This design was run with modified .lib files in place of the original ASAP7 PDK's. Gate delays, capacitances and power were changed (see the excerpt below), so these are not the results of the original ASAP7. The PDK's .lef, .gds and wire RC files are unchanged.

$ cat config.mk
export PLATFORM = asap7
export DESIGN_NAME = ex_mdu_flat
export DESIGN_NICKNAME = d
export VERILOG_FILES = /design/src/rtl/ex_mdu_if.sv /design/src/rtl/ex_mdu.sv /design/src/flat_wrapper.sv
export SDC_FILE = /design/constraint.sdc
export NUM_CORES = 1
export LEC_CHECK = 0
export BUFFER_PORTS_ARGS = -buffer_cell BUFx4_ASAP7_75t_R
export CELL_PAD_IN_SITES_DETAIL_PLACEMENT = 1
export CELL_PAD_IN_SITES_GLOBAL_PLACEMENT = 2
export CORE_MARGIN = 1
export CORE_UTILIZATION = 45
export CORNER = TC
export DETAILED_ROUTE_END_ITERATION = 16
export PLACE_DENSITY = 0.95
export SLEW_MARGIN = 0
export SYNTH_ARGS = -nofsm -noshare
export SYNTH_HDL_FRONTEND = slang
export SYNTH_SLANG_ARGS = --single-unit
export TC_NLDM_LIB_FILES = /design/modified/asap7sc7p5t_AO_RVT_TT_nldm_211120.lib /design/modified/asap7sc7p5t_INVBUF_RVT_TT_nldm_220122.lib /design/modified/asap7sc7p5t_OA_RVT_TT_nldm_211120.lib /design/modified/asap7sc7p5t_SIMPLE_RVT_TT_nldm_211120.lib /design/modified/asap7sc7p5t_SEQ_RVT_TT_nldm_220123.lib
$ cat constraint.sdc
# times in ps, capacitances in fF
create_clock -name clk -period 2100 [get_ports clk]
set_input_delay 210 -clock clk [delete_from_list [all_inputs] [get_ports clk]]
set_output_delay 210 -clock clk [all_outputs]
set_load 2 [all_outputs]
$ cat src/rtl/ex_mdu_if.sv
// Request/response bundle for the multiply/divide unit; slave is the unit, master the issuing pipeline.
// Parameters must match the ex_mdu instance attached to it.
interface ex_mdu_if #(
   parameter int XLEN  = 32,
   parameter int TAG_W = 5
);
   logic             req_valid_i;
   logic             req_ready_o;
   logic [2:0]       fun3_i;
   logic [XLEN-1:0]  op1_i;
   logic [XLEN-1:0]  op2_i;
   logic [TAG_W-1:0] tag_i;
   logic             flush_i;
   logic             resp_valid_o;
   logic             resp_ready_i;
   logic [XLEN-1:0]  result_o;
   logic [TAG_W-1:0] tag_o;

   modport slave (
      input  req_valid_i, fun3_i, op1_i, op2_i, tag_i, flush_i, resp_ready_i,
      output req_ready_o, resp_valid_o, result_o, tag_o
   );

   modport master (
      output req_valid_i, fun3_i, op1_i, op2_i, tag_i, flush_i, resp_ready_i,
      input  req_ready_o, resp_valid_o, result_o, tag_o
   );
endinterface

$ cat src/rtl/ex_mdu.sv
// Iterative RV M-extension unit: shift-add multiply / restoring divide, XLEN+1 cycle latency (1 for div-by-zero/overflow).
// One op in flight; result held in DONE until resp_ready_i, req_ready_o only in IDLE; flush_i kills from any state.
module ex_mdu #(
   parameter int XLEN  = 32,
   parameter int TAG_W = 5
) (
   input  logic     clk,
   input  logic     rst_n,
   ex_mdu_if.slave  bus
);
   typedef enum logic [1:0] {IDLE, CALC, DONE} state_t;

   localparam logic [5:0]      LAST_IT = 6'(XLEN - 1);
   localparam logic [XLEN-1:0] MIN_NEG = {1'b1, {(XLEN-1){1'b0}}};

   state_t            state_q, state_d;
   logic [5:0]        cnt_q, cnt_d;
   logic [2:0]        fun3_q, fun3_d;
   logic [TAG_W-1:0]  tag_q, tag_d;
   logic              qneg_q, qneg_d;
   logic              rneg_q, rneg_d;
   logic [XLEN-1:0]   b_q, b_d;
   logic [XLEN-1:0]   result_q, result_d;
   logic [2*XLEN-1:0] acc_q, acc_d;

   logic              accept, s1, s2, n1, n2, div0, ovf, last, div_ge;
   logic [XLEN-1:0]   op1_mag, op2_mag, div_rem, quo, rem, mul_hi, mul_lo, prod_hi;
   logic [XLEN:0]     mul_sum, div_top;
   logic [2*XLEN-1:0] mul_nx, div_nx;

   assign accept  = bus.req_valid_i && (state_q == IDLE) && !bus.flush_i;
   assign s1      = bus.fun3_i inside {3'd1, 3'd2, 3'd4, 3'd6};
   assign s2      = bus.fun3_i inside {3'd1, 3'd4, 3'd6};
   assign n1      = s1 && bus.op1_i[XLEN-1];
   assign n2      = s2 && bus.op2_i[XLEN-1];
   assign op1_mag = n1 ? -bus.op1_i : bus.op1_i;
   assign op2_mag = n2 ? -bus.op2_i : bus.op2_i;
   assign div0    = bus.fun3_i[2] && (bus.op2_i == '0);
   assign ovf     = ((bus.fun3_i == 3'd4) || (bus.fun3_i == 3'd6)) &&
                    (bus.op1_i == MIN_NEG) && (bus.op2_i == '1);
   assign last    = (cnt_q == LAST_IT);

   // acc holds {product_hi, multiplier} for MUL* and {remainder, dividend/quotient} for DIV*
   assign mul_sum = {1'b0, acc_q[2*XLEN-1:XLEN]} + (acc_q[0] ? {1'b0, b_q} : '0);
   assign mul_nx  = {mul_sum, acc_q[XLEN-1:1]};
   assign div_top = acc_q[2*XLEN-1:XLEN-1];
   assign div_ge  = div_top >= {1'b0, b_q};
   assign div_rem = div_top[XLEN-1:0] - b_q;
   assign div_nx  = {(div_ge ? div_rem : div_top[XLEN-1:0]), acc_q[XLEN-2:0], div_ge};
   assign quo     = div_nx[XLEN-1:0];
   assign rem     = div_nx[2*XLEN-1:XLEN];
   assign mul_hi  = mul_nx[2*XLEN-1:XLEN];
   assign mul_lo  = mul_nx[XLEN-1:0];
   // High half of the two's-complement negated product: ~hi plus the carry out of ~lo+1
   assign prod_hi = qneg_q ? (~mul_hi + XLEN'(mul_lo == '0)) : mul_hi;

   always_ff @(posedge clk or negedge rst_n) begin
      if (!rst_n) begin
         state_q <= IDLE;
      end else begin
         state_q <= state_d;
      end
   end

   always_comb begin
      state_d = state_q;
      case (state_q)
         IDLE:    if (accept) state_d = (div0 || ovf) ? DONE : CALC;
         CALC:    if (last) state_d = DONE;
         DONE:    if (bus.resp_ready_i) state_d = IDLE;
         default: state_d = IDLE;
      endcase
      if (bus.flush_i) state_d = IDLE;
   end

   always_comb begin
      bus.req_ready_o  = (state_q == IDLE);
      bus.resp_valid_o = (state_q == DONE);
      bus.result_o     = result_q;
      bus.tag_o        = tag_q;
   end

   always_comb begin
      cnt_d    = cnt_q;
      fun3_d   = fun3_q;
      tag_d    = tag_q;
      qneg_d   = qneg_q;
      rneg_d   = rneg_q;
      b_d      = b_q;
      acc_d    = acc_q;
      result_d = result_q;
      if (accept) begin
         cnt_d  = '0;
         fun3_d = bus.fun3_i;
         tag_d  = bus.tag_i;
         qneg_d = n1 ^ n2;
         rneg_d = n1;
         b_d    = op2_mag;
         acc_d  = {{XLEN{1'b0}}, op1_mag};
         if (div0)     result_d = bus.fun3_i[1] ? bus.op1_i : '1;
         else if (ovf) result_d = bus.fun3_i[1] ? '0 : bus.op1_i;
      end else if (state_q == CALC) begin
         cnt_d = cnt_q + 6'd1;
         acc_d = fun3_q[2] ? div_nx : mul_nx;
         if (last) begin
            if (fun3_q[2] && fun3_q[1])  result_d = rneg_q ? -rem : rem;
            else if (fun3_q[2])          result_d = qneg_q ? -quo : quo;
            else if (fun3_q == 3'd0)     result_d = mul_lo;
            else                         result_d = prod_hi;
         end
      end
   end

   always_ff @(posedge clk or negedge rst_n) begin
      if (!rst_n) begin
         cnt_q    <= '0;
         fun3_q   <= '0;
         tag_q    <= '0;
         qneg_q   <= 1'b0;
         rneg_q   <= 1'b0;
         b_q      <= '0;
         acc_q    <= '0;
         result_q <= '0;
      end else begin
         cnt_q    <= cnt_d;
         fun3_q   <= fun3_d;
         tag_q    <= tag_d;
         qneg_q   <= qneg_d;
         rneg_q   <= rneg_d;
         b_q      <= b_d;
         acc_q    <= acc_d;
         result_q <= result_d;
      end
   end
endmodule

$ cat src/flat_wrapper.sv
// flat-port wrapper written by rule: the top's interface ports become plain ports
module ex_mdu_flat 
#(
   parameter int XLEN  = 32,
   parameter int TAG_W = 5
)
  (clk, rst_n, bus_req_valid_i, bus_fun3_i, bus_op1_i, bus_op2_i, bus_tag_i, bus_flush_i, bus_resp_ready_i, bus_req_ready_o, bus_resp_valid_o, bus_result_o, bus_tag_o);
  ex_mdu_if #(.XLEN(XLEN), .TAG_W(TAG_W)) bus_i ();
  input  logic clk;
  input  logic rst_n;
  input wire logic [$bits(bus_i.req_valid_i)-1:0] bus_req_valid_i;
  input wire logic [$bits(bus_i.fun3_i)-1:0] bus_fun3_i;
  input wire logic [$bits(bus_i.op1_i)-1:0] bus_op1_i;
  input wire logic [$bits(bus_i.op2_i)-1:0] bus_op2_i;
  input wire logic [$bits(bus_i.tag_i)-1:0] bus_tag_i;
  input wire logic [$bits(bus_i.flush_i)-1:0] bus_flush_i;
  input wire logic [$bits(bus_i.resp_ready_i)-1:0] bus_resp_ready_i;
  output wire logic [$bits(bus_i.req_ready_o)-1:0] bus_req_ready_o;
  output wire logic [$bits(bus_i.resp_valid_o)-1:0] bus_resp_valid_o;
  output wire logic [$bits(bus_i.result_o)-1:0] bus_result_o;
  output wire logic [$bits(bus_i.tag_o)-1:0] bus_tag_o;
  assign bus_i.req_valid_i = bus_req_valid_i;
  assign bus_i.fun3_i = bus_fun3_i;
  assign bus_i.op1_i = bus_op1_i;
  assign bus_i.op2_i = bus_op2_i;
  assign bus_i.tag_i = bus_tag_i;
  assign bus_i.flush_i = bus_flush_i;
  assign bus_i.resp_ready_i = bus_resp_ready_i;
  assign bus_req_ready_o = bus_i.req_ready_o;
  assign bus_resp_valid_o = bus_i.resp_valid_o;
  assign bus_result_o = bus_i.result_o;
  assign bus_tag_o = bus_i.tag_o;
  ex_mdu #(.XLEN(XLEN), .TAG_W(TAG_W)) u_core (.clk(clk), .rst_n(rst_n), .bus(bus_i));
endmodule
$ cat asap7_excerpts/config.mk
# Some lines of asap7/config.mk
# A value set with ?= is a default, which the design's own settings replace.
export DONT_USE_CELLS          = *x1p*_ASAP7* *xp*_ASAP7*
export DONT_USE_CELLS          += SDF* ICG*
export IO_PLACER_H             ?= M4
export IO_PLACER_V             ?= M5
export MIN_ROUTING_LAYER       ?= M2
export MIN_CLK_ROUTING_LAYER   ?= M4
export MAX_ROUTING_LAYER       ?= M7
$ cat asap7_excerpts/tech.lef
# Some lines of asap7/lef/asap7_tech_1x_201209.lef
LAYER M1
  TYPE ROUTING ;
  DIRECTION VERTICAL ;
  PITCH 0.036 ;
  WIDTH 0.018 ;
END M1
LAYER M2
  TYPE ROUTING ;
  DIRECTION HORIZONTAL ;
  WIDTH 0.018 ;
  PITCH 0.045 0.036 ;
END M2
LAYER M3
  TYPE ROUTING ;
  DIRECTION VERTICAL ;
  PITCH 0.036 ;
  WIDTH 0.018 ;
END M3
LAYER M4
  TYPE ROUTING ;
  DIRECTION HORIZONTAL ;
  PITCH 0.048 ;
  WIDTH 0.024 ;
END M4
LAYER M5
  TYPE ROUTING ;
  DIRECTION VERTICAL ;
  PITCH 0.048 ;
  WIDTH 0.024 ;
END M5
LAYER M6
  TYPE ROUTING ;
  DIRECTION HORIZONTAL ;
  PITCH 0.064 ;
  WIDTH 0.032 ;
END M6
LAYER M7
  TYPE ROUTING ;
  DIRECTION VERTICAL ;
  PITCH 0.064 ;
  WIDTH 0.032 ;
  TYPE ROUTING ;
  DIRECTION VERTICAL ;
END M7
# Some lines of asap7/lef/asap7sc7p5t_28_R_1x_220121a.lef
SITE asap7sc7p5t
  CLASS CORE ;
  SIZE 0.054 BY 0.270 ;
END asap7sc7p5t
$ cat asap7_excerpts/setRC.tcl
# Some lines of asap7/setRC.tcl
# Resistance in kohm and capacitance in fF, per um of wire. Final timing uses extracted values instead.
set_layer_rc -layer M2 -resistance 4.62311E-02 -capacitance 1.84542E-01
set_layer_rc -layer M3 -resistance 3.63251E-02 -capacitance 1.53955E-01
set_layer_rc -layer M4 -resistance 2.03083E-02 -capacitance 1.89434E-01
set_layer_rc -layer M5 -resistance 1.93005E-02 -capacitance 1.71593E-01
set_layer_rc -layer M6 -resistance 1.18619E-02 -capacitance 1.76146E-01
set_layer_rc -layer M7 -resistance 1.25311E-02 -capacitance 1.47030E-01
set_wire_rc -signal -resistance 3.23151E-02 -capacitance 1.73323E-01
set_wire_rc -clock -resistance 5.13971E-02 -capacitance 1.44549E-01
$ cat asap7_excerpts/modified/cells.lib
/* modified .lib (not the original values) */
/* Excerpt of the modified library that the flow read. Cells: for some kinds of gate, the type with
   the most instances after synthesis of the first run. Some cells of the worst setup path after
   layout of the first run are included. Some of that path's arcs have their delay table, with only
   the index points near the path's slews and loads. Where several tables fit an arc's edges, the
   slowest sets its delay; tables that set no delay on this path are left out. Further tables are
   examples, with their first few index points only. All files have the units and conditions of the
   first. Everything else is left out. */
/* /design/modified/asap7sc7p5t_AO_RVT_TT_nldm_211120.lib (modified) */
library (asap7sc7p5t_AO_RVT_TT_nldm_211120) {
  delay_model : table_lookup;
  capacitive_load_unit (1,ff);
  leakage_power_unit : "1pW";
  time_unit : "1ps";
  voltage_unit : "1V";
  input_threshold_pct_fall : 50;
  input_threshold_pct_rise : 50;
  nom_voltage : 0.7;
  output_threshold_pct_fall : 50;
  output_threshold_pct_rise : 50;
  slew_lower_threshold_pct_fall : 10;
  slew_lower_threshold_pct_rise : 10;
  slew_upper_threshold_pct_fall : 90;
  slew_upper_threshold_pct_rise : 90;
  lu_table_template (delay_template_7x7_x1) {
    variable_1 : input_net_transition;
    variable_2 : total_output_net_capacitance;
  }
  power_lut_template (power_template_7x7_x1) {
    variable_1 : input_transition_time;
    variable_2 : total_output_net_capacitance;
  }
  cell (AO21x1_ASAP7_75t_R) {
    area : 0.08748;
    leakage_power () {
      value : 76.4398;
    }
    pin (Y) {
      direction : output;
      function : "(A1 * A2) + (B)";
      max_capacitance : 46.08;
      timing () {
        related_pin : "A2";
        timing_sense : positive_unate;
        timing_type : combinational;
        cell_fall (delay_template_7x7_x1) {
          index_1 ("10, 20");
          index_2 ("0.72, 1.44");
          values ( \
            "14.2246, 16.3387", \
            "16.337, 18.4453" \
          );
        }
      }
      internal_power () {
        related_pin : "B";
        when : "(!A1 * !A2)";
        rise_power (power_template_7x7_x1) {
          index_1 ("5, 10");
          index_2 ("0.72, 1.44");
          values ( \
            "0.131394, 0.136664", \
            "0.125986, 0.130958" \
          );
        }
      }
    }
    pin (A1) {
      direction : input;
      capacitance : 0.67279;
      rise_capacitance : 0.67279;
      fall_capacitance : 0.66245;
    }
    pin (A2) {
      direction : input;
      capacitance : 0.689724;
      rise_capacitance : 0.689724;
      fall_capacitance : 0.689228;
    }
    pin (B) {
      direction : input;
      capacitance : 0.690592;
      rise_capacitance : 0.683057;
      fall_capacitance : 0.690592;
    }
  }
}
/* /design/modified/asap7sc7p5t_INVBUF_RVT_TT_nldm_220122.lib (modified) */
library (asap7sc7p5t_INVBUF_RVT_TT_nldm_211120) {
  lu_table_template (delay_template_7x7_x1) {
    variable_1 : input_net_transition;
    variable_2 : total_output_net_capacitance;
  }
  cell (BUFx2_ASAP7_75t_R) {
    area : 0.0729;
    leakage_power () {
      value : 83.2199;
    }
    pin (Y) {
      direction : output;
      function : "A";
      max_capacitance : 92.16;
      timing () {
        related_pin : "A";
        timing_sense : positive_unate;
        timing_type : combinational;
        cell_rise (delay_template_7x7_x1) {
          index_1 ("5, 10, 20");
          index_2 ("1.44, 2.88");
          values ( \
            "14.911, 17.8304", \
            "16.4762, 19.3343", \
            "19.3207, 22.1981" \
          );
        }
      }
    }
    pin (A) {
      direction : input;
      capacitance : 0.721277;
      rise_capacitance : 0.721277;
      fall_capacitance : 0.72121;
    }
  }
  cell (INVx1_ASAP7_75t_R) {
    area : 0.04374;
    leakage_power () {
      value : 32.23;
    }
    pin (Y) {
      direction : output;
      function : "!A";
      max_capacitance : 46.08;
      timing () {
        related_pin : "A";
        timing_sense : negative_unate;
        timing_type : combinational;
        cell_rise (delay_template_7x7_x1) {
          index_1 ("5, 10");
          index_2 ("0.72, 1.44, 2.88");
          values ( \
            "5.52572, 7.873, 12.4604", \
            "6.95949, 9.29272, 13.8503" \
          );
        }
      }
    }
    pin (A) {
      direction : input;
      capacitance : 0.818305;
      rise_capacitance : 0.818305;
      fall_capacitance : 0.817934;
    }
  }
}
/* /design/modified/asap7sc7p5t_OA_RVT_TT_nldm_211120.lib (modified) */
library (asap7sc7p5t_OA_RVT_TT_nldm_211120) {
  lu_table_template (delay_template_7x7_x1) {
    variable_1 : input_net_transition;
    variable_2 : total_output_net_capacitance;
  }
  cell (OA211x2_ASAP7_75t_R) {
    area : 0.11664;
    pin (Y) {
      direction : output;
      function : "(A1 * B * C) + (A2 * B * C)";
      max_capacitance : 92.16;
      timing () {
        related_pin : "B";
        timing_sense : positive_unate;
        timing_type : combinational;
        when : "(A1 * A2 * C)";
        cell_fall (delay_template_7x7_x1) {
          index_1 ("5, 10, 20");
          index_2 ("1.44, 2.88, 5.76");
          values ( \
            "34.3882, 38.3171, 44.6167", \
            "36.0987, 40.0605, 46.3229", \
            "39.3331, 43.2758, 49.5806" \
          );
        }
      }
    }
    pin (A1) {
      direction : input;
      capacitance : 0.629639;
      rise_capacitance : 0.623229;
      fall_capacitance : 0.629639;
    }
    pin (A2) {
      direction : input;
      capacitance : 0.666811;
      rise_capacitance : 0.66648;
      fall_capacitance : 0.666811;
    }
    pin (B) {
      direction : input;
      capacitance : 0.508017;
      rise_capacitance : 0.508017;
      fall_capacitance : 0.499938;
    }
    pin (C) {
      direction : input;
      capacitance : 0.521746;
      rise_capacitance : 0.521746;
      fall_capacitance : 0.510654;
    }
  }
  cell (OA21x2_ASAP7_75t_R) {
    area : 0.10206;
    leakage_power () {
      value : 101.359;
    }
    pin (Y) {
      direction : output;
      function : "(A1 * B) + (A2 * B)";
      max_capacitance : 92.16;
    }
    pin (A1) {
      direction : input;
      capacitance : 0.715542;
      rise_capacitance : 0.705817;
      fall_capacitance : 0.715542;
    }
    pin (A2) {
      direction : input;
      capacitance : 0.754509;
      rise_capacitance : 0.753262;
      fall_capacitance : 0.754509;
    }
    pin (B) {
      direction : input;
      capacitance : 0.738724;
      rise_capacitance : 0.738724;
      fall_capacitance : 0.728993;
    }
  }
}
/* /design/modified/asap7sc7p5t_SIMPLE_RVT_TT_nldm_211120.lib (modified) */
library (asap7sc7p5t_SIMPLE_RVT_TT_nldm_211120) {
  lu_table_template (delay_template_7x7_x1) {
    variable_1 : input_net_transition;
    variable_2 : total_output_net_capacitance;
  }
  power_lut_template (power_template_7x7_x1) {
    variable_1 : input_transition_time;
    variable_2 : total_output_net_capacitance;
  }
  cell (AND2x2_ASAP7_75t_R) {
    area : 0.08748;
    leakage_power () {
      value : 110.842;
    }
    pin (Y) {
      direction : output;
      function : "(A * B)";
      max_capacitance : 92.16;
    }
    pin (A) {
      direction : input;
      capacitance : 0.44466;
      rise_capacitance : 0.44466;
      fall_capacitance : 0.432495;
    }
    pin (B) {
      direction : input;
      capacitance : 0.484216;
      rise_capacitance : 0.483943;
      fall_capacitance : 0.484216;
    }
  }
  cell (AND4x1_ASAP7_75t_R) {
    area : 0.10206;
    pin (Y) {
      direction : output;
      function : "(A * B * C * D)";
      max_capacitance : 46.08;
      timing () {
        related_pin : "C";
        timing_sense : positive_unate;
        timing_type : combinational;
        cell_fall (delay_template_7x7_x1) {
          index_1 ("20, 40");
          index_2 ("0.72, 1.44, 2.88");
          values ( \
            "27.0369, 30.5568, 36.9723", \
            "34.316, 37.9545, 44.4729" \
          );
        }
      }
    }
    pin (A) {
      direction : input;
      capacitance : 0.54705;
      rise_capacitance : 0.545986;
      fall_capacitance : 0.54705;
    }
    pin (B) {
      direction : input;
      capacitance : 0.508319;
      rise_capacitance : 0.508319;
      fall_capacitance : 0.497875;
    }
    pin (C) {
      direction : input;
      capacitance : 0.50536;
      rise_capacitance : 0.50536;
      fall_capacitance : 0.493203;
    }
    pin (D) {
      direction : input;
      capacitance : 0.522357;
      rise_capacitance : 0.522357;
      fall_capacitance : 0.510418;
    }
  }
  cell (MAJx2_ASAP7_75t_R) {
    area : 0.13122;
    leakage_power () {
      value : 116.018;
    }
    pin (Y) {
      direction : output;
      function : "(A * B) + (A * C) + (B * C)";
      max_capacitance : 92.16;
      timing () {
        related_pin : "A";
        timing_sense : positive_unate;
        timing_type : combinational;
        cell_rise (delay_template_7x7_x1) {
          index_1 ("5, 10, 20");
          index_2 ("1.44, 2.88");
          values ( \
            "14.6104, 17.2029", \
            "15.6049, 18.1923", \
            "17.7858, 20.363" \
          );
        }
      }
    }
    pin (A) {
      direction : input;
      capacitance : 0.830689;
      rise_capacitance : 0.830183;
      fall_capacitance : 0.830689;
    }
    pin (B) {
      direction : input;
      capacitance : 1.56752;
      rise_capacitance : 1.55509;
      fall_capacitance : 1.56752;
    }
    pin (C) {
      direction : input;
      capacitance : 1.33302;
      rise_capacitance : 1.33302;
      fall_capacitance : 1.33187;
    }
  }
  cell (NAND2x1_ASAP7_75t_R) {
    area : 0.08748;
    leakage_power () {
      value : 73.9008;
    }
    pin (Y) {
      direction : output;
      function : "(!A) + (!B)";
      max_capacitance : 46.08;
      timing () {
        related_pin : "A";
        timing_sense : negative_unate;
        timing_type : combinational;
        cell_rise (delay_template_7x7_x1) {
          index_1 ("5, 10, 20");
          index_2 ("0.72, 1.44, 2.88");
          values ( \
            "10.6884, 13.7415, 19.6965", \
            "12.4553, 15.6086, 21.5437", \
            "16.2232, 19.3171, 25.3257" \
          );
        }
      }
    }
    pin (A) {
      direction : input;
      capacitance : 1.0892;
      rise_capacitance : 1.0892;
      fall_capacitance : 1.04937;
    }
    pin (B) {
      direction : input;
      capacitance : 1.08936;
      rise_capacitance : 1.08773;
      fall_capacitance : 1.08936;
    }
  }
  cell (NOR2x1_ASAP7_75t_R) {
    area : 0.08748;
    leakage_power () {
      value : 45.1345;
    }
    pin (Y) {
      direction : output;
      function : "(!A * !B)";
      max_capacitance : 46.08;
      timing () {
        related_pin : "B";
        timing_sense : negative_unate;
        timing_type : combinational;
        cell_fall (delay_template_7x7_x1) {
          index_1 ("20, 40, 80");
          index_2 ("23.04, 46.08");
          values ( \
            "66.4879, 124.775", \
            "72.1583, 130.113", \
            "83.4943, 141.34" \
          );
        }
      }
    }
    pin (A) {
      direction : input;
      capacitance : 0.931265;
      rise_capacitance : 0.896281;
      fall_capacitance : 0.931265;
    }
    pin (B) {
      direction : input;
      capacitance : 0.945977;
      rise_capacitance : 0.945977;
      fall_capacitance : 0.94368;
    }
  }
  cell (OR3x1_ASAP7_75t_R) {
    area : 0.08748;
    leakage_power () {
      value : 55.3204;
    }
    pin (Y) {
      direction : output;
      function : "(A) + (B) + (C)";
      max_capacitance : 46.08;
    }
    pin (A) {
      direction : input;
      capacitance : 0.544188;
      rise_capacitance : 0.544188;
      fall_capacitance : 0.542259;
    }
    pin (B) {
      direction : input;
      capacitance : 0.508817;
      rise_capacitance : 0.498404;
      fall_capacitance : 0.508817;
    }
    pin (C) {
      direction : input;
      capacitance : 0.50908;
      rise_capacitance : 0.497695;
      fall_capacitance : 0.50908;
    }
  }
  cell (OR4x1_ASAP7_75t_R) {
    area : 0.10206;
    pin (Y) {
      direction : output;
      function : "(A) + (B) + (C) + (D)";
      max_capacitance : 46.08;
      timing () {
        related_pin : "C";
        timing_sense : positive_unate;
        timing_type : combinational;
        cell_fall (delay_template_7x7_x1) {
          index_1 ("5, 10, 20, 40, 80, 160, 320");
          index_2 ("0.72, 1.44, 2.88");
          values ( \
            "26.6201, 29.6274, 34.5233", \
            "27.3964, 30.4087, 35.2977", \
            "28.8923, 31.9159, 36.7917", \
            "31.7475, 34.7614, 39.6292", \
            "36.1895, 39.338, 44.3959", \
            "42.7713, 46.0665, 51.3496", \
            "53.6232, 57.2723, 62.926" \
          );
        }
      }
    }
    pin (A) {
      direction : input;
      capacitance : 0.548481;
      rise_capacitance : 0.548481;
      fall_capacitance : 0.545098;
    }
    pin (B) {
      direction : input;
      capacitance : 0.507707;
      rise_capacitance : 0.497788;
      fall_capacitance : 0.507707;
    }
    pin (C) {
      direction : input;
      capacitance : 0.503955;
      rise_capacitance : 0.494067;
      fall_capacitance : 0.503955;
    }
    pin (D) {
      direction : input;
      capacitance : 0.521853;
      rise_capacitance : 0.510409;
      fall_capacitance : 0.521853;
    }
  }
  cell (TIEHIx1_ASAP7_75t_R) {
    area : 0.04374;
    leakage_power () {
      value : 0.99959;
    }
    pin (H) {
      direction : output;
      function : "1";
    }
  }
  cell (XNOR2x2_ASAP7_75t_R) {
    area : 0.16038;
    leakage_power () {
      value : 179.768;
    }
    pin (Y) {
      direction : output;
      function : "(A * B) + (!A * !B)";
      max_capacitance : 92.16;
      timing () {
        related_pin : "B";
        timing_sense : positive_unate;
        timing_type : combinational;
        when : "A";
        cell_rise (delay_template_7x7_x1) {
          index_1 ("80, 160");
          index_2 ("1.44, 2.88");
          values ( \
            "30.035, 32.8658", \
            "38.1728, 41.1733" \
          );
        }
      }
      internal_power () {
        related_pin : "B";
        when : "!A";
        rise_power (power_template_7x7_x1) {
          index_1 ("5, 10, 20");
          index_2 ("1.44, 2.88");
          values ( \
            "0.612114, 0.621911", \
            "0.607165, 0.616556", \
            "0.599877, 0.609269" \
          );
        }
      }
    }
    pin (A) {
      direction : input;
      capacitance : 1.05047;
      rise_capacitance : 1.04586;
      fall_capacitance : 1.05047;
    }
    pin (B) {
      direction : input;
      capacitance : 1.01558;
      rise_capacitance : 1.01558;
      fall_capacitance : 0.902632;
    }
  }
}
/* /design/modified/asap7sc7p5t_SEQ_RVT_TT_nldm_220123.lib (modified) */
library (asap7sc7p5t_SEQ_RVT_TT_nldm_220123) {
  lu_table_template (delay_template_7x7) {
    variable_1 : input_net_transition;
    variable_2 : total_output_net_capacitance;
  }
  power_lut_template (passive_power_template_7x1) {
    variable_1 : input_transition_time;
  }
  cell (DFFASRHQNx1_ASAP7_75t_R) {
    area : 0.37908;
    leakage_power () {
      value : 300.097;
    }
    pin (QN) {
      direction : output;
      function : "IQN";
      max_capacitance : 46.08;
      timing () {
        related_pin : "CLK";
        timing_sense : non_unate;
        timing_type : rising_edge;
        cell_rise (delay_template_7x7) {
          index_1 ("10, 20");
          index_2 ("11.52, 23.04");
          values ( \
            "71.4796, 102.762", \
            "73.7773, 104.953" \
          );
        }
      }
    }
    pin (CLK) {
      direction : input;
      capacitance : 0.444383;
      rise_capacitance : 0.444383;
      fall_capacitance : 0.442652;
      internal_power () {
        when : "(!D * !RESETN * !SETN * !QN)";
        rise_power (passive_power_template_7x1) {
          index_1 ("5, 10, 20");
          values ( \
            "0.339108, 0.335417, 0.32922" \
          );
        }
      }
    }
    pin (D) {
      direction : input;
      capacitance : 0.539212;
      rise_capacitance : 0.539212;
      fall_capacitance : 0.536405;
    }
    pin (RESETN) {
      direction : input;
      capacitance : 0.710198;
      rise_capacitance : 0.710198;
      fall_capacitance : 0.707831;
    }
    pin (SETN) {
      direction : input;
      capacitance : 1.03627;
      rise_capacitance : 1.03415;
      fall_capacitance : 1.03627;
    }
    ff (IQN,IQNN) {
      clear : "!SETN";
      clocked_on : "CLK";
      next_state : "!D";
      preset : "!RESETN";
    }
  }
}
# results with the modified .lib
# Word-level counts from Yosys, hierarchy flattened
# Cells that the tools add are included.
[op_classes]
n_div = 0
n_bitwise = 2
shift = 0
multipliers = 0
reduce_logical = 21
n_eq_ne = 13
add_sub_neg = 8
n_lt_le_gt_ge = 1
muxes = 28
[op_table]
columns = ["cell", "n"]
rows = [
  ["32-bit two-way mux", 17],
  ["64-bit two-way mux", 3],
  ["32-bit negator", 4],
  ["32-bit == test (second input constant)", 2],
  ["32-bit logical NOT", 2],
  ["32-bit by 33-bit adder with 33-bit output", 1],
  ["33-bit by 32-bit greater-or-equal comparator with 1-bit output", 1],
  ["32-bit by 1-bit adder with 32-bit output", 1],
  ["32-bit NOT", 1],
  ["32-bit subtractor", 1],
  ["6-bit two-way mux", 2],
  ["2-bit two-way mux", 5],
  ["1-bit logical AND", 8],
  ["6-bit by 1-bit adder with 6-bit output (second input constant)", 1],
  ["3-bit == test (second input constant)", 2],
  ["6-bit by 5-bit == test with 1-bit output (second input constant)", 1],
  ["3-bit by 2-bit != test with 1-bit output (second input constant)", 2],
  ["3-bit != test (second input constant)", 2],
  ["2-bit one-hot mux with 3 select lines", 1],
  ["3-bit AND reduction", 2],
  ["2-bit nonzero test", 2],
  ["4-bit nonzero test", 1],
  ["3-bit by 1-bit == test with 1-bit output (second input constant)", 1],
  ["3-bit by 2-bit == test with 1-bit output (second input constant)", 1],
  ["8 further kinds", 9],
]
[word_totals]
out_inout_bits = 39
input_bits = 77
n_memories = 0
elab_cells = 82
rom_bits = 0
latch_bits = 0
reg_bits = 146
ram_bits = 0

# Longest topological paths before layout
# Gate-level depths: netlist of the first run.
[logic_depth]
ltp_word = 11
mapped_depth = 24
ltp_nobuf = 17

# Least setup slack after synthesis of the first run
# No wires, ideal clock.
[synth_path]
path_type = "register to register"
from = "register u_core.acc_q[0]"
to = "register u_core.result_q[31] (netlist: u_core.bus.result_o[31])"
arrival_time_ps = 773.2
n_path_buf = 7
required_time_ps = 2094.2
setup_ps = 5.8
stages_incl_launch_ff = 22
path_slack_ps = 1321.0
cell_sequence = "DFFASRHQNx1 BUFx2 BUFx2 BUFx2 BUFx2 BUFx2 BUFx2 BUFx2 NOR2x1 FAx1 XNOR2x2 XNOR2x2 AND5x2 AND5x2 AND5x2 AND5x2 AND2x4 AO21x2 XNOR2x1 OA21x2 OR4x1 OA211x2"
[synth_between]
elab_chain_len = 11
elab_cells_between_ends = 14
classes_between = "add/sub (3); mux (9); bitwise (1); reduce/logical (1)"
[synth_rtl]
columns = ["item", "line_no", "source"]
rows = [
  ["start: declaration", "ex_mdu.sv:24", "logic [2*XLEN-1:0] acc_q, acc_d;"],
  ["start signal: assignment", "ex_mdu.sv:122", "acc_q <= '0;"],
  ["start signal: assignment", "ex_mdu.sv:131", "acc_q <= acc_d;"],
  ["32-bit two-way mux", "ex_mdu.sv:44", "assign mul_sum = {1'b0, acc_q[2*XLEN-1:XLEN]} + (acc_q[0] ? {1'b0, b_q} : '0);"],
  ["32-bit by 33-bit adder with 33-bit output", "ex_mdu.sv:44", ""],
  ["32-bit logical NOT or 32-bit NOT (tied branches)", "ex_mdu.sv:55", "assign prod_hi = qneg_q ? (~mul_hi + XLEN'(mul_lo == '0)) : mul_hi;"],
  ["32-bit by 1-bit adder with 32-bit output", "ex_mdu.sv:55", ""],
  ["32-bit two-way mux", "ex_mdu.sv:55", ""],
  ["32-bit two-way mux", "ex_mdu.sv:108", "else if (fun3_q == 3'd0) result_d = mul_lo;"],
  ["32-bit two-way mux (*)", "ex_mdu.sv:107", "else if (fun3_q[2]) result_d = qneg_q ? -quo : quo;"],
  ["32-bit two-way mux (*)", "ex_mdu.sv:106", "if (fun3_q[2] && fun3_q[1]) result_d = rneg_q ? -rem : rem;"],
  ["32-bit two-way mux (*)", "ex_mdu.sv:105", "if (last) begin"],
  ["32-bit two-way mux (*)", "ex_mdu.sv:102", "end else if (state_q == CALC) begin"],
  ["32-bit two-way mux (*)", "ex_mdu.sv:92", "if (accept) begin"],
  ["end signal: assignment", "ex_mdu.sv:132", "result_q <= result_d;"],
  ["end: declaration", "ex_mdu.sv:23", "logic [XLEN-1:0] result_q, result_d;"],
]
# Mark *: on every way between the ends. The rest lies on a longest branch, timed or not. The select of a mux whose other input is x is not followed.
# A chain may end at the register's enable or synchronous reset.

# Worst setup path in the final report of the first run
[layout_path]
from = "register u_core.b_q[18]"
to = "register u_core.result_q[31] (netlist: u_core.bus.result_o[31])"
[layout_between]
elab_chain_len = 11
elab_cells_between_ends = 18
classes_between = "add/sub (5); order compare (1); mux (11); bitwise (1)"
[layout_rtl]
columns = ["item", "line_no", "source"]
rows = [
  ["start: declaration", "ex_mdu.sv:22", "logic [XLEN-1:0] b_q, b_d;"],
  ["start signal: assignment", "ex_mdu.sv:121", "b_q <= '0;"],
  ["start signal: assignment", "ex_mdu.sv:130", "b_q <= b_d;"],
  ["32-bit two-way mux", "ex_mdu.sv:44", ""],
  ["32-bit by 33-bit adder with 33-bit output", "ex_mdu.sv:44", ""],
  ["32-bit NOT", "ex_mdu.sv:55", ""],
  ["32-bit by 1-bit adder with 32-bit output", "ex_mdu.sv:55", ""],
  ["32-bit two-way mux", "ex_mdu.sv:55", ""],
  ["32-bit two-way mux", "ex_mdu.sv:108", ""],
  ["32-bit two-way mux", "ex_mdu.sv:107", ""],
  ["32-bit two-way mux (*)", "ex_mdu.sv:106", ""],
  ["32-bit two-way mux (*)", "ex_mdu.sv:105", ""],
  ["32-bit two-way mux (*)", "ex_mdu.sv:102", ""],
  ["32-bit two-way mux (*)", "ex_mdu.sv:92", ""],
]
# Marked as above.

# Cells and area after synthesis of the first run, for the excerpt's cell types
[synth_cell_usage]
columns = ["cell_type", "n", "area_um2"]
rows = [
  ["AO21x1", 234, 20.470],
  ["XNOR2x2", 229, 36.727],
  ["BUFx2", 181, 13.195],
  ["OA21x2", 170, 17.350],
  ["NAND2x1", 161, 14.084],
  ["INVx1", 149, 6.517],
  ["DFFASRHQNx1", 146, 55.346],
  ["AND2x2", 135, 11.810],
  ["OR3x1", 126, 11.022],
  ["OA211x2", 105, 12.247],
  ["NOR2x1", 88, 7.698],
  ["MAJx2", 60, 7.873],
  ["OR4x1", 58, 5.919],
  ["AND4x1", 52, 5.307],
  ["TIEHIx1", 1, 0.044],
  ["other types (35)", 669, 87.276],
  ["total", 2564, 312.887],
]

# Cell delays on the worst setup path of the routed design of the first run
# With extracted wires. A load is pins plus wire; the timer also models wire resistance, so a delay can differ from the table's value at that load.
[layout_launch]
path_type = "register to register"
launch_clock_arrival_ps = 81.8
[layout_arcs]
columns = ["cell_type", "pins", "edge_in_out", "wire_delay_in_ps", "input_transition_ps", "fanout", "output_load_fF", "cell_delay_ps"]
rows = [
  ["DFFASRHQNx1", "CLK to QN", "rise to rise", 0.0, 12.9, 19, 19.36, 91.1],
  ["XNOR2x2", "B to Y", "rise to rise", 5.4, 129.6, 4, 2.37, 36.9],
  ["AND4x1", "B to Y", "rise to rise", 0.1, 14.1, 4, 3.64, 57.4],
  ["AND4x1", "B to Y", "rise to rise", 0.7, 52.7, 1, 1.36, 53.8],
  ["AO31x2", "A3 to Y", "rise to rise", 0.1, 27.1, 2, 1.59, 17.7],
  ["AND2x2", "B to Y", "rise to rise", 0.2, 10.6, 6, 4.82, 37.3],
  ["NOR2x1", "B to Y", "rise to fall", 1.0, 36.4, 36, 33.75, 91.0],
  ["AND2x2", "A to Y", "fall to fall", 6.5, 202.7, 19, 18.98, 116.6],
  ["OR4x1", "C to Y", "fall to fall", 11.2, 107.3, 1, 0.91, 39.2],
  ["AND3x1", "A to Y", "fall to fall", 0.1, 12.5, 2, 1.35, 24.3],
  ["OA211x2", "C to Y", "fall to fall", 0.1, 16.3, 3, 3.63, 45.4],
  ["AND4x1", "C to Y", "fall to fall", 0.4, 23.0, 1, 0.97, 29.3],
  ["AO21x1", "A2 to Y", "fall to fall", 0.1, 13.7, 1, 1.13, 16.1],
  ["OR4x1", "C to Y", "fall to fall", 0.2, 9.2, 1, 1.78, 31.3],
  ["OA211x2", "B to Y", "fall to fall", 0.4, 16.4, 1, 0.60, 35.9],
]
[layout_capture]
arrival_time_ps = 831.9
required_time_ps = 2173.2
path_slack_ps = 1341.3

# results with the modified .lib
==> results of run 1 <==
worst max-delay path, delay by kind of cell (launching register included):
| family | cells | cell delay [ps] |
|---|---|---|
| flops | 1 | 91 |
| xor+xnor | 1 | 37 |
| simple gates | 9 | 480 |
| compound gates | 4 | 115 |
where the power goes:
group	internal (W)	leakage, nW	switching, W	total [W]
Clock	0.0000753	6.34	0.0000458	0.000121
Sequential	0.000117	25.9	0.0000666	0.000184
Combinational	0.000406	149	0.000366	0.000772
how the worst max path moves through the flow:
stage | endpoint | slack (ps) | startpoint
CTS | u_core.bus.result_o[17] | 1361 | u_core.b_q[18]
detailed placement | u_core.bus.result_o[23] | 1296 | bus_op2_i[3]
global placement | u_core.bus.result_o[23] | 1303 | bus_op2_i[3]
floorplan | u_core.bus.result_o[31] | 1321 | u_core.acc_q[0]
global route | u_core.bus.result_o[17] | 1337 | u_core.b_q[18]
finish | u_core.bus.result_o[31] | 1341 | u_core.b_q[18]
layout make-up:
type | instances | area [um^2]
well taps | 243 | 7.09
inverters | 149 | 6.53
clock buffers | 22 | 6.02
repair buffers | 131 | 13.7
fillers | 4650 | 356
flip-flops and latches | 146 | 55.3
clock inverters | 10 | 0.846
multi-input cells | 2075 | 237
tie cells | 146 | 6.39
per-stage QoR:
| stage | power [W] | hold slack [ps] |
|---|---|---|
| 6_report | 0.00108 | 40.3 |
| 4_1_cts | 0.00107 | 40.1 |
| 2_1_floorplan | 0.000864 | 38.3 |
| 5_1_grt | 0.00110 | 41.9 |
| 3_3_place_gp | 0.000935 | 39.6 |
| 3_5_place_dp | 0.000945 | 40.3 |
cell families (layout without fill, tap and decap cells):
logic type,after synthesis,after routing
simple gates,885,885
flops,146,146
compound gates,848,848
fa+ha+maj,62,62
buf+inv,342,312
other cells,1,146
xor+xnor,280,280
synth_stat cells, drive strengths merged (14+ instances only):
master / number
BUF: 193
XOR2: 50
MAJ: 60
AND4: 54
AND3: 102
OR4: 58
AO221: 22
NOR2: 88
AND5: 24
AO21: 236
AO211: 20
OAI22: 15
AO22: 16
AO31: 14
AND2: 137
NAND2: 161
OAI21: 60
OR3: 126
OR2: 81
AOI211: 16
AO32: 46
OR5: 30
OA211: 105
INV: 149
XNOR2: 230
OA21: 170
AOI21: 62
DFFASRHQN: 146
layout by cell type (no fill, tap or decap), types with 19 or more instances in the layout:
cell type	n
AND2x2_ASAP7_75t_R	135
AND3x1_ASAP7_75t_R	100
AND4x1_ASAP7_75t_R	52
AND5x1_ASAP7_75t_R	19
AO211x2_ASAP7_75t_R	20
AO21x1_ASAP7_75t_R	234
AO221x1_ASAP7_75t_R	22
AO32x1_ASAP7_75t_R	46
AOI21x1_ASAP7_75t_R	62
BUFx4_ASAP7_75t_R	115
DFFASRHQNx1_ASAP7_75t_R	146
INVx1_ASAP7_75t_R	148
MAJx2_ASAP7_75t_R	60
NAND2x1_ASAP7_75t_R	161
NOR2x1_ASAP7_75t_R	88
OA211x2_ASAP7_75t_R	105
OA21x2_ASAP7_75t_R	170
OAI21x1_ASAP7_75t_R	60
OR2x2_ASAP7_75t_R	77
OR3x1_ASAP7_75t_R	126
OR4x1_ASAP7_75t_R	58
OR5x1_ASAP7_75t_R	30
TIEHIx1_ASAP7_75t_R	146
XNOR2x2_ASAP7_75t_R	229
XOR2x2_ASAP7_75t_R	48
routing by layer:
metal / track usage (%) / part of all wire [%]
M2: 31.8 / 36
M3: 28.5 / 50
M4: 3.27 / 11
M5: 3.33 / 3.0
M6: 0 / 0.011
M7: 0 / 0.011
flip-flops by register name, summed over array words and instances (netlist names):
name / count
u_core.state_q: 2
u_core.cnt_q: 6
u_core.qneg_q: 1
u_core.acc_q: 64
u_core.bus.tag_o: 5
u_core.b_q: 32
u_core.fun3_q: 3
u_core.rneg_q: 1
u_core.bus.result_o: 32
==> reports/summary.json, run 1 <==
{
  "outcome": {
    "run_status": "finished, final reports clean"
  },
  "placed_design": {
    "place_worst_setup_slack_ps": 1296,
    "place_hpwl_um": 7310,
    "placed_cells": 2889,
    "post_dp_cell_area_um2": 325,
    "port_buffers": 115,
    "gp_routability_congestion": 0.622
  },
  "cts": {
    "clock_latency_at_the_later_pin_of_the_worst_skew_pair_ps": 84,
    "htreeDepth": 4,
    "count_of_clock_tree_sinks": 146,
    "cts.root.buffer_cell": "BUFx8_ASAP7_75t_R",
    "clock_path_buffers": 2,
    "tritoncts.num_buffers": 17,
    "cts_resized": 0,
    "tritoncts": "done",
    "worst_setup_hold_path_clk_slew_ps": 13,
    "post-cts-setup-buffers": 0,
    "count_of_hold_buffers_inserted_by_post_cts_repair": 0
  },
  "hold_path": {
    "hold_path.class": "reg2reg",
    "min-delay-start": "u_core.bus.result_o[19]",
    "min_delay_path_depth": 1,
    "holdPathEnd": "u_core.bus.result_o[19]"
  },
  "global_routing": {
    "grt_pass1_wl_um": 13900,
    "maximum_number_of_pins_on_one_net_before_global_route_repair": 128,
    "grt_usage_pct": 13.8,
    "number_of_global_route_vias_before_repair": 23800,
    "gr-total-overflow": 0
  },
  "worst_setup_path": {
    "critical_path_arrival_ps": 832,
    "crit_path_max_incr_delay_ps": 117,
    "cp_data_required_time_ps": 2173,
    "rr_worst_depth": 14,
    "worstPathMaxFanout": 36,
    "worstSetupEndpointType": "flop",
    "setup.worst_path.class": "reg2reg",
    "worst_path_most_repeated_cell": "AND4x1_ASAP7_75t_R",
    "worst_r2r_startpoint": "u_core.b_q[18]",
    "rr_endpoint": "u_core.bus.result_o[31]",
    "cp_slowest_cell": "AND2x2_ASAP7_75t_R",
    "rrSetupSlack_ps": 1341,
    "path_cells": "XNOR2x2, AND4x1, AND4x1, AO31x2, AND2x2, NOR2x1, AND2x2, OR4x1, AND3x1, OA211x2, AND4x1, AO21x1, OR4x1, OA211x2",
    "type_of_element_launching_the_critical_path": "flop"
  },
  "logic_synthesis": {
    "synth_ff_type": "DFFASRHQNx1_ASAP7_75t_R",
    "syn-instance-count": 2564,
    "ys_top_cells_by_area": "DFFASRHQNx1_ASAP7_75t_R, XNOR2x2_ASAP7_75t_R, AO21x1_ASAP7_75t_R",
    "synth_seq_area_share_pct": 17.7,
    "synth_xor_area_share_pct": 14.4,
    "compound_gate_portion_of_the_synthesized_area_pct": 31.8,
    "post_synth_and_or_nand_nor_area_fraction_pct": 26.8,
    "synth_comb_area_leader": "compound AO/OA/AOI/OAI gates",
    "mappedNetlistArea_um2": 313,
    "yosysUniqueCellTypes": 50,
    "post_synth.cell_area_avg_um2": 0.122,
    "synth-seq-cells": 146,
    "ys_async_sr_fraction_pct": 100,
    "synth_top_cell_area_share_pct": 17.7,
    "synth.yosys.warnings": 1,
    "post_synthesis_adder_cell_area_fraction_pct": 2.65,
    "synth_top_area_cell": "DFFASRHQNx1_ASAP7_75t_R"
  },
  "sta": {
    "fin_worst_skew_ps": 9.48,
    "final-hold-violation-count": 0,
    "timing_max_transition_violations_final": 0,
    "max_slew.worst_pin.slew_ps": 285,
    "grt_setup_unrepaired": "no",
    "worst_slack_ps": 1341,
    "min_period_ps": 759,
    "fmaxAchievable_mhz": 1320,
    "finalSetupViolations": 0,
    "setup_total_negative_slack_ps": 0,
    "finalCritPeriodShare_pct": 36.1,
    "max_slew_margin_pct": 11.0
  },
  "flow_run": {
    "cap_violations": 0
  },
  "finish": {
    "layout-area-overhead-vs-synth_pct": 6.27,
    "stdcell_area_um2": 332,
    "diodes": 0,
    "final_cells": 2922,
    "post_route_cells_drive_above_1_share_pct": 40.7,
    "final_nets": 2745,
    "fin_util_pct": 48.3
  },
  "pwr": {
    "static-leakage-power_nw": 181,
    "power_density_nw_per_um2": 3240,
    "ir_drop_mv": 1.31
  },
  "route": {
    "count_of_vias_placed_by_the_detailed_router": 26800,
    "post_drt_via_cell_ratio": 9.16,
    "drt_iter0_drc": 624,
    "m4RoutedLength_um": 1050,
    "postRouteAntennaNets": 0,
    "drcViolationCount": 0,
    "wl_um": 9490,
    "wire_per_inst_um": 3.25,
    "firstDrtPassIters": 4,
    "m3RoutedLength_um": 4720,
    "route.layer.m2.wl_um": 3430
  },
  "floorplanning": {
    "core_area_um2": 689,
    "die_area_um2": 805,
    "initial_utilization_pct": 45.4,
    "design.portCount": 116,
    "die_w_um": 28.4,
    "die_height_um": 28.4,
    "number_of_cell_rows": 97
  }
}
Power figures use the tool's default switching activity.
==> run 2: changes to the inputs <==
--- a/config.mk
+++ b/config.mk
@@ -9,10 +9,10 @@
 export CELL_PAD_IN_SITES_DETAIL_PLACEMENT = 1
 export CELL_PAD_IN_SITES_GLOBAL_PLACEMENT = 2
 export CORE_MARGIN = 1
-export CORE_UTILIZATION = 45
+export CORE_UTILIZATION = 42
 export CORNER = TC
 export DETAILED_ROUTE_END_ITERATION = 16
-export PLACE_DENSITY = 0.95
+export PLACE_DENSITY = 0.93
 export SLEW_MARGIN = 0
 export SYNTH_ARGS = -nofsm -noshare
 export SYNTH_HDL_FRONTEND = slang
==> constraint.sdc (replaced) <==
# times in ps, capacitances in fF
create_clock -name clk -period 785 [get_ports clk]
set_input_delay 78.5 -clock clk [delete_from_list [all_inputs] [get_ports clk]]
set_output_delay 78.5 -clock clk [all_outputs]
set_load 2 [all_outputs]
# results with the modified .lib
==> run 2 against run 1 <==
  * Clock-buffer cell count decreased by 1
  * Combinational power increased to 2.7 times the previous value
  * Critical path depth increased by 1
  * Flip-flop and latch count unchanged
  * Clock power increased to 2.6 times the previous value
  * Global-route usage decreased by 0.41 points
  * Critical path type unchanged
  * Critical endpoint unchanged
==> reports/summary.json, run 2 (synthesis results as in run 1) <==
{
  "cts": {
    "post-cts-setup-buffers": 0,
    "cts_resized": 0,
    "count_of_hold_buffers_inserted_by_post_cts_repair": 0,
    "count_of_clock_tree_sinks": 146,
    "htreeDepth": 4,
    "tritoncts.num_buffers": 17,
    "clock_latency_at_the_later_pin_of_the_worst_skew_pair_ps": 88,
    "tritoncts": "done",
    "clock_path_buffers": 2,
    "cts.root.buffer_cell": "BUFx8_ASAP7_75t_R",
    "worst_setup_hold_path_clk_slew_ps": 14
  },
  "route": {
    "postRouteAntennaNets": 0,
    "count_of_vias_placed_by_the_detailed_router": 26900,
    "route.layer.m2.wl_um": 3620,
    "firstDrtPassIters": 5,
    "m4RoutedLength_um": 1330,
    "post_drt_via_cell_ratio": 9.15,
    "drcViolationCount": 0,
    "m3RoutedLength_um": 4770,
    "wl_um": 9860,
    "drt_iter0_drc": 539,
    "wire_per_inst_um": 3.35
  },
  "worst_setup_path": {
    "cp_slowest_cell": "AND5x2_ASAP7_75t_R",
    "worst_path_most_repeated_cell": "OA21x2_ASAP7_75t_R",
    "worstSetupEndpointType": "flop",
    "type_of_element_launching_the_critical_path": "flop",
    "path_cells": "BUFx10, AOI21x1, OA221x2, NAND3x1, NAND2x1, OA21x2, XNOR2x2, AND3x1, AND5x2, AND2x4, AO21x2, XNOR2x1, OA21x2, OR4x1, OA211x2",
    "critical_path_arrival_ps": 740,
    "critical_path_buf_inv_count": 1,
    "family_with_the_most_delay_on_the_worst_path": "simple AND/OR/NAND/NOR gates",
    "setup.worst_path.class": "reg2reg",
    "crit_path_max_incr_delay_ps": 74,
    "worstPathMaxFanout": 120,
    "cp_data_required_time_ps": 860
  },
  "pwr": {
    "share_clk_of_total_power_pct": 11.0,
    "ir_drop_mv": 4.06,
    "pwr-share-seq_pct": 17.0,
    "switching_share_pct": 44.8,
    "power_density_nw_per_um2": 8670,
    "static-leakage-power_nw": 182,
    "internal_portion_of_total_power_w": 0.00160,
    "power_frac_comb_pct": 72.0,
    "p_sw_w": 0.00130
  },
  "sta": {
    "fmaxAchievable_mhz": 1500,
    "fin_worst_skew_ps": 15.1,
    "grt_setup_unrepaired": "no",
    "finalSetupViolations": 0,
    "max_slew_margin_pct": 1.29,
    "max_slew.worst_pin.slew_ps": 316,
    "timing_max_transition_violations_final": 0,
    "finalCritPeriodShare_pct": 84.8,
    "final-hold-violation-count": 0,
    "worst_slack_ps": 120,
    "setup_total_negative_slack_ps": 0,
    "min_period_ps": 665
  },
  "placed_design": {
    "gp_routability_congestion": 0.635,
    "port_buffers": 115,
    "place_hpwl_um": 7620,
    "place_worst_setup_slack_ps": 130
  },
  "finish": {
    "layout_common_cells": "AO21x1_ASAP7_75t_R, XNOR2x2_ASAP7_75t_R, OA21x2_ASAP7_75t_R",
    "number_of_fillers_in_the_final_layout": 4823,
    "most_frequent_standard_cell_in_the_layout_excluding_fill_and_tap_cells": "AO21x1_ASAP7_75t_R",
    "sequential_cell_area_um2": 55.3,
    "diodes": 0,
    "final_nets": 2758,
    "largest_register_ff_count": 64,
    "post_route_cells_drive_above_1_share_pct": 41.0,
    "layout-area-overhead-vs-synth_pct": 6.58,
    "multi_input_area_um2": 237,
    "registers.top_by_ff_count": "u_core.acc_q"
  },
  "global_routing": {
    "grt.m3_usage_pct": 27.0,
    "grt_usage_pct": 13.4,
    "grt_pass1_wl_um": 14400,
    "maximum_number_of_pins_on_one_net_before_global_route_repair": 121,
    "grt.m2_usage_pct": 32.3,
    "gr-total-overflow": 0,
    "grt.busiest_layer": "M2",
    "number_of_global_route_vias_before_repair": 23700,
    "global_route.usage.m4_pct": 3.96
  },
  "flow_run": {
    "cap_violations": 0
  },
  "hold_path": {
    "hold_path.class": "in2async"
  },
  "floorplanning": {
    "design.portCount": 116,
    "initial_utilization_pct": 42.6,
    "die_height_um": 29.3,
    "number_of_cell_rows": 100,
    "die_area_um2": 858,
    "core_area_um2": 735,
    "die_w_um": 29.3
  },
  "outcome": {
    "run_status": "finished, final reports clean"
  }
}
-- run 2: power by group through the flow --
stage	combinational, W	sequential (W)	clock [W]
3_5_place_dp	0.00205	0.000490	0
5_1_grt	0.00214	0.000496	0.000327
3_3_place_gp	0.00203	0.000488	0
2_1_floorplan	0.00193	0.000377	0
6_report	0.00208	0.000492	0.000318
4_1_cts	0.00205	0.000486	0.000320
-- run 2: stage by stage --
stage	utilization (%)	hold WS, ps	area, um^2	cells	power [W]
5_1_grt	45.4	10.7	333	2942	0.00296
3_3_place_gp	44.5	40.7	327	2911	0.00252
6_report	45.4	11.3	333	2942	0.00289
4_1_cts	45.4	14.3	333	2942	0.00286
3_5_place_dp	44.5	40.1	327	2911	0.00254
2_1_floorplan	-	38.3	319	2709	0.00231
-- run 2: final timing paths --
| path | from | slack, ps | depth (start not counted) | end |
|---|---|---|---|---|
| worst max-delay path | u_core.acc_q[0] | 120 | 15 | u_core.bus.result_o[31] |
| worst min-delay path | rst_n | 11 | 1 | u_core.bus.result_o[4] |
| worst max register to register | u_core.acc_q[0] | 120 | 15 | u_core.bus.result_o[31] |
| worst min register to register | u_core.bus.result_o[6] | 40 | 1 | u_core.bus.result_o[6] |
| max in group asynchronous | rst_n | 614 | 2 | u_core.b_q[22] |
| min in group clk | bus_fun3_i[0] | 21 | 2 | u_core.fun3_q[0] |
-- run 2: area by class of cell --
cell class | instances | share of cell area, %
multi-input cells | 2075 | 70.9
flip-flops and latches | 146 | 16.6
repair buffers | 144 | 4.40
well taps | 251 | 2.19
inverters | 149 | 1.96
tie cells | 146 | 1.91
clock buffers | 21 | 1.74
clock inverters | 10 | 0.254
-- run 2: routing by layer --
metal  share of wire, %  vias to the layer above
M1                    -                     9429
M2                   37                    15300
M3                   48                     2089
M4                   13                       98
M5                  1.3                        2
M6                0.071                        0
M7                    0                        -
==> run 3: changes to the inputs <==
==> constraint.sdc (replaced) <==
# times in ps, capacitances in fF
create_clock -name clk -period 680 [get_ports clk]
set_input_delay 68 -clock clk [delete_from_list [all_inputs] [get_ports clk]]
set_output_delay 68 -clock clk [all_outputs]
set_load 2 [all_outputs]
# results with the modified .lib
==> run 3 against run 2 <==
  * The flow now finishes with violations (slew limit)
  * Register-to-register slack lost 73 ps
  * Worst hold slack got worse by 6.7 ps
  * Sequential power is 0.8% lower
  * Total power increased by 18%
  * Final area rose by 1.6%
  * Combinational power increased by 23%
  * Critical path depth rose by 1
  * Clock power increased by 20%
  * Final cell count up 1.9%
  * Maximum frequency up 5.1%
  * Critical endpoint unchanged
  * Die area stayed put
  * Clock-buffer cell count grew 4
==> reports/summary.json, run 3 (synthesis results as in run 1) <==
{
  "finish": {
    "largest_register_ff_count": 64,
    "layout_common_cells": "AO21x1_ASAP7_75t_R, XNOR2x2_ASAP7_75t_R, OA21x2_ASAP7_75t_R",
    "number_of_fillers_in_the_final_layout": 4844,
    "most_frequent_standard_cell_in_the_layout_excluding_fill_and_tap_cells": "AO21x1_ASAP7_75t_R",
    "final_nets": 2815,
    "sequential_cell_area_um2": 55.3,
    "registers.top_by_ff_count": "u_core.acc_q",
    "post_route_cells_drive_above_1_share_pct": 42.2,
    "layout-area-overhead-vs-synth_pct": 8.30,
    "multi_input_area_um2": 237,
    "diodes": 0
  },
  "worst_setup_path": {
    "critical_path_arrival_ps": 718,
    "worstPathMaxFanout": 11,
    "worstSetupEndpointType": "flop",
    "setup.worst_path.class": "reg2reg",
    "family_with_the_most_delay_on_the_worst_path": "simple AND/OR/NAND/NOR gates",
    "cp_data_required_time_ps": 764,
    "critical_path_buf_inv_count": 0,
    "type_of_element_launching_the_critical_path": "flop",
    "timing.critical_path.from": "u_core.acc_q[0]",
    "worst_r2r_startpoint": "u_core.acc_q[0]",
    "worst_path_most_repeated_cell": "OA21x2_ASAP7_75t_R",
    "path_cells": "NOR3x1, FAx1, OA21x2, OR3x1, AO33x2, AO21x1, OA21x2, XNOR2x2, AND3x1, AND5x2, AND2x4, AO21x2, XNOR2x1, OA21x2, OR4x1, OA211x2",
    "cp_slowest_cell": "AND5x2_ASAP7_75t_R",
    "rr_worst_depth": 16,
    "crit_path_max_incr_delay_ps": 75,
    "worstSetupPathDepth": 16
  },
  "floorplanning": {
    "design.portCount": 116,
    "die_height_um": 29.3,
    "core_area_um2": 735,
    "number_of_cell_rows": 100,
    "initial_utilization_pct": 42.6,
    "die_area_um2": 858,
    "die_w_um": 29.3
  },
  "pwr": {
    "internal_portion_of_total_power_w": 0.00190,
    "pwr-share-seq_pct": 14.3,
    "static-leakage-power_nw": 187,
    "share_clk_of_total_power_pct": 11.2,
    "switching_share_pct": 44.3,
    "p_sw_w": 0.00151,
    "ir_drop_mv": 5.03,
    "power_density_nw_per_um2": 10100,
    "power_frac_comb_pct": 74.5
  },
  "route": {
    "postRouteAntennaNets": 0,
    "route.layer.m2.wl_um": 3650,
    "m3RoutedLength_um": 5040,
    "firstDrtPassIters": 4,
    "count_of_vias_placed_by_the_detailed_router": 27400,
    "drt_iter0_drc": 729,
    "post_drt_via_cell_ratio": 9.14,
    "wire_per_inst_um": 3.38,
    "wl_um": 10100,
    "drcViolationCount": 0,
    "top_signal_layer_used": "M5",
    "m4RoutedLength_um": 1250
  },
  "sta": {
    "fin_worst_skew_ps": 29.4,
    "max_slew_margin_pct": -9.73,
    "grt_setup_unrepaired": "no",
    "finalCritPeriodShare_pct": 93.1,
    "final-hold-violation-count": 0,
    "fmaxAchievable_mhz": 1580,
    "min_period_ps": 633,
    "setup_total_negative_slack_ps": 0,
    "finalSetupViolations": 0,
    "fin_hold_ws_ps": 4.53,
    "timing_max_transition_violations_final": 27,
    "max_slew.worst_pin.slew_ps": 351
  },
  "cts": {
    "cts.root.buffer_cell": "BUFx8_ASAP7_75t_R",
    "clock_path_buffers": 2,
    "cts_resized": 0,
    "count_of_clock_tree_sinks": 146,
    "htreeDepth": 4,
    "tritoncts": "done",
    "clock_latency_at_the_later_pin_of_the_worst_skew_pair_ps": 99,
    "post-cts-setup-buffers": 0,
    "worst_setup_hold_path_clk_slew_ps": 14,
    "tritoncts.num_buffers": 17
  },
  "placed_design": {
    "port_buffers": 115,
    "gp_routability_congestion": 0.632,
    "place_hpwl_um": 7940
  },
  "outcome": {
    "failing_checks": "slew limit",
    "run_status": "complete, but fails checks"
  },
  "global_routing": {
    "grt_pass1_wl_um": 14900,
    "gr-total-overflow": 0,
    "number_of_global_route_vias_before_repair": 24500,
    "maximum_number_of_pins_on_one_net_before_global_route_repair": 77,
    "grt_usage_pct": 13.8
  },
  "flow_run": {
    "cap_violations": 0
  },
  "hold_path": {
    "hold_path.class": "in2async"
  }
}
run 3: cell count changes in the layout (fill, tap and decap cells not counted), sizes merged:
cell,delta
INV,-4
BUF,+61
run 3: stage by stage:
stage / worst slack [ps] / instance area, um^2 / power [W] / util [%] / std cells
detailed placement: 60.1 / 332 / 0.00300 / 45.1 / 2965
finish: 46.6 / 339 / 0.00342 / 46.1 / 2999
floorplan: 2.79 / 320 / 0.00267 / - / 2709
global route: 33.0 / 339 / 0.00349 / 46.1 / 2999
CTS: 53.1 / 339 / 0.00338 / 46.1 / 2996
global placement: 63.6 / 332 / 0.00297 / 45.1 / 2965
run 3: path summary, 6_finish.rpt:
| path | slack (ps) | end |
|---|---|---|
| worst max-delay path | 47 | u_core.bus.result_o[31] |
| worst min-delay path | 5 | u_core.acc_q[4] |
| worst max register to register | 47 | u_core.bus.result_o[31] |
| worst min register to register | 40 | u_core.bus.result_o[0] |
| max in group asynchronous | 490 | u_core.acc_q[56] |
| min in group clk | 8 | u_core.acc_q[13] |
run 3: repair_timing:
| action | CTS | global route |
|---|---|---|
| hold endpoints to repair | 0 | 5 |
| setup endpoints to repair | 0 | 0 |
| hold buffers | 0 | 3 |
run 3: final cells by class:
class | count | share of cell area, %
clock buffers | 25 | 1.89
clock inverters | 6 | 0.151
inverters | 149 | 1.93
multi-input cells | 2075 | 69.8
flip-flops and latches | 146 | 16.3
well taps | 251 | 2.16
tie cells | 146 | 1.88
repair buffers | 201 | 5.84
run 3: power groups by stage:
stage	Clock (W)	Combinational [W]	Sequential, W
2_1_floorplan	0	0.00224	0.000436
3_3_place_gp	0	0.00248	0.000487
3_5_place_dp	0	0.00251	0.000488
4_1_cts	0.000382	0.00251	0.000484
5_1_grt	0.000392	0.00261	0.000491
6_report	0.000383	0.00255	0.000488
run 3: per-layer routing:
| metal | global-route usage [%] | up-vias |
|---|---|---|
| M1 | - | 9545 |
| M2 | 32.7 | 15600 |
| M3 | 28.5 | 2123 |
| M4 | 3.65 | 129 |
| M5 | 2.11 | 0 |
| M6 | 0 | 0 |
| M7 | 0 | - |
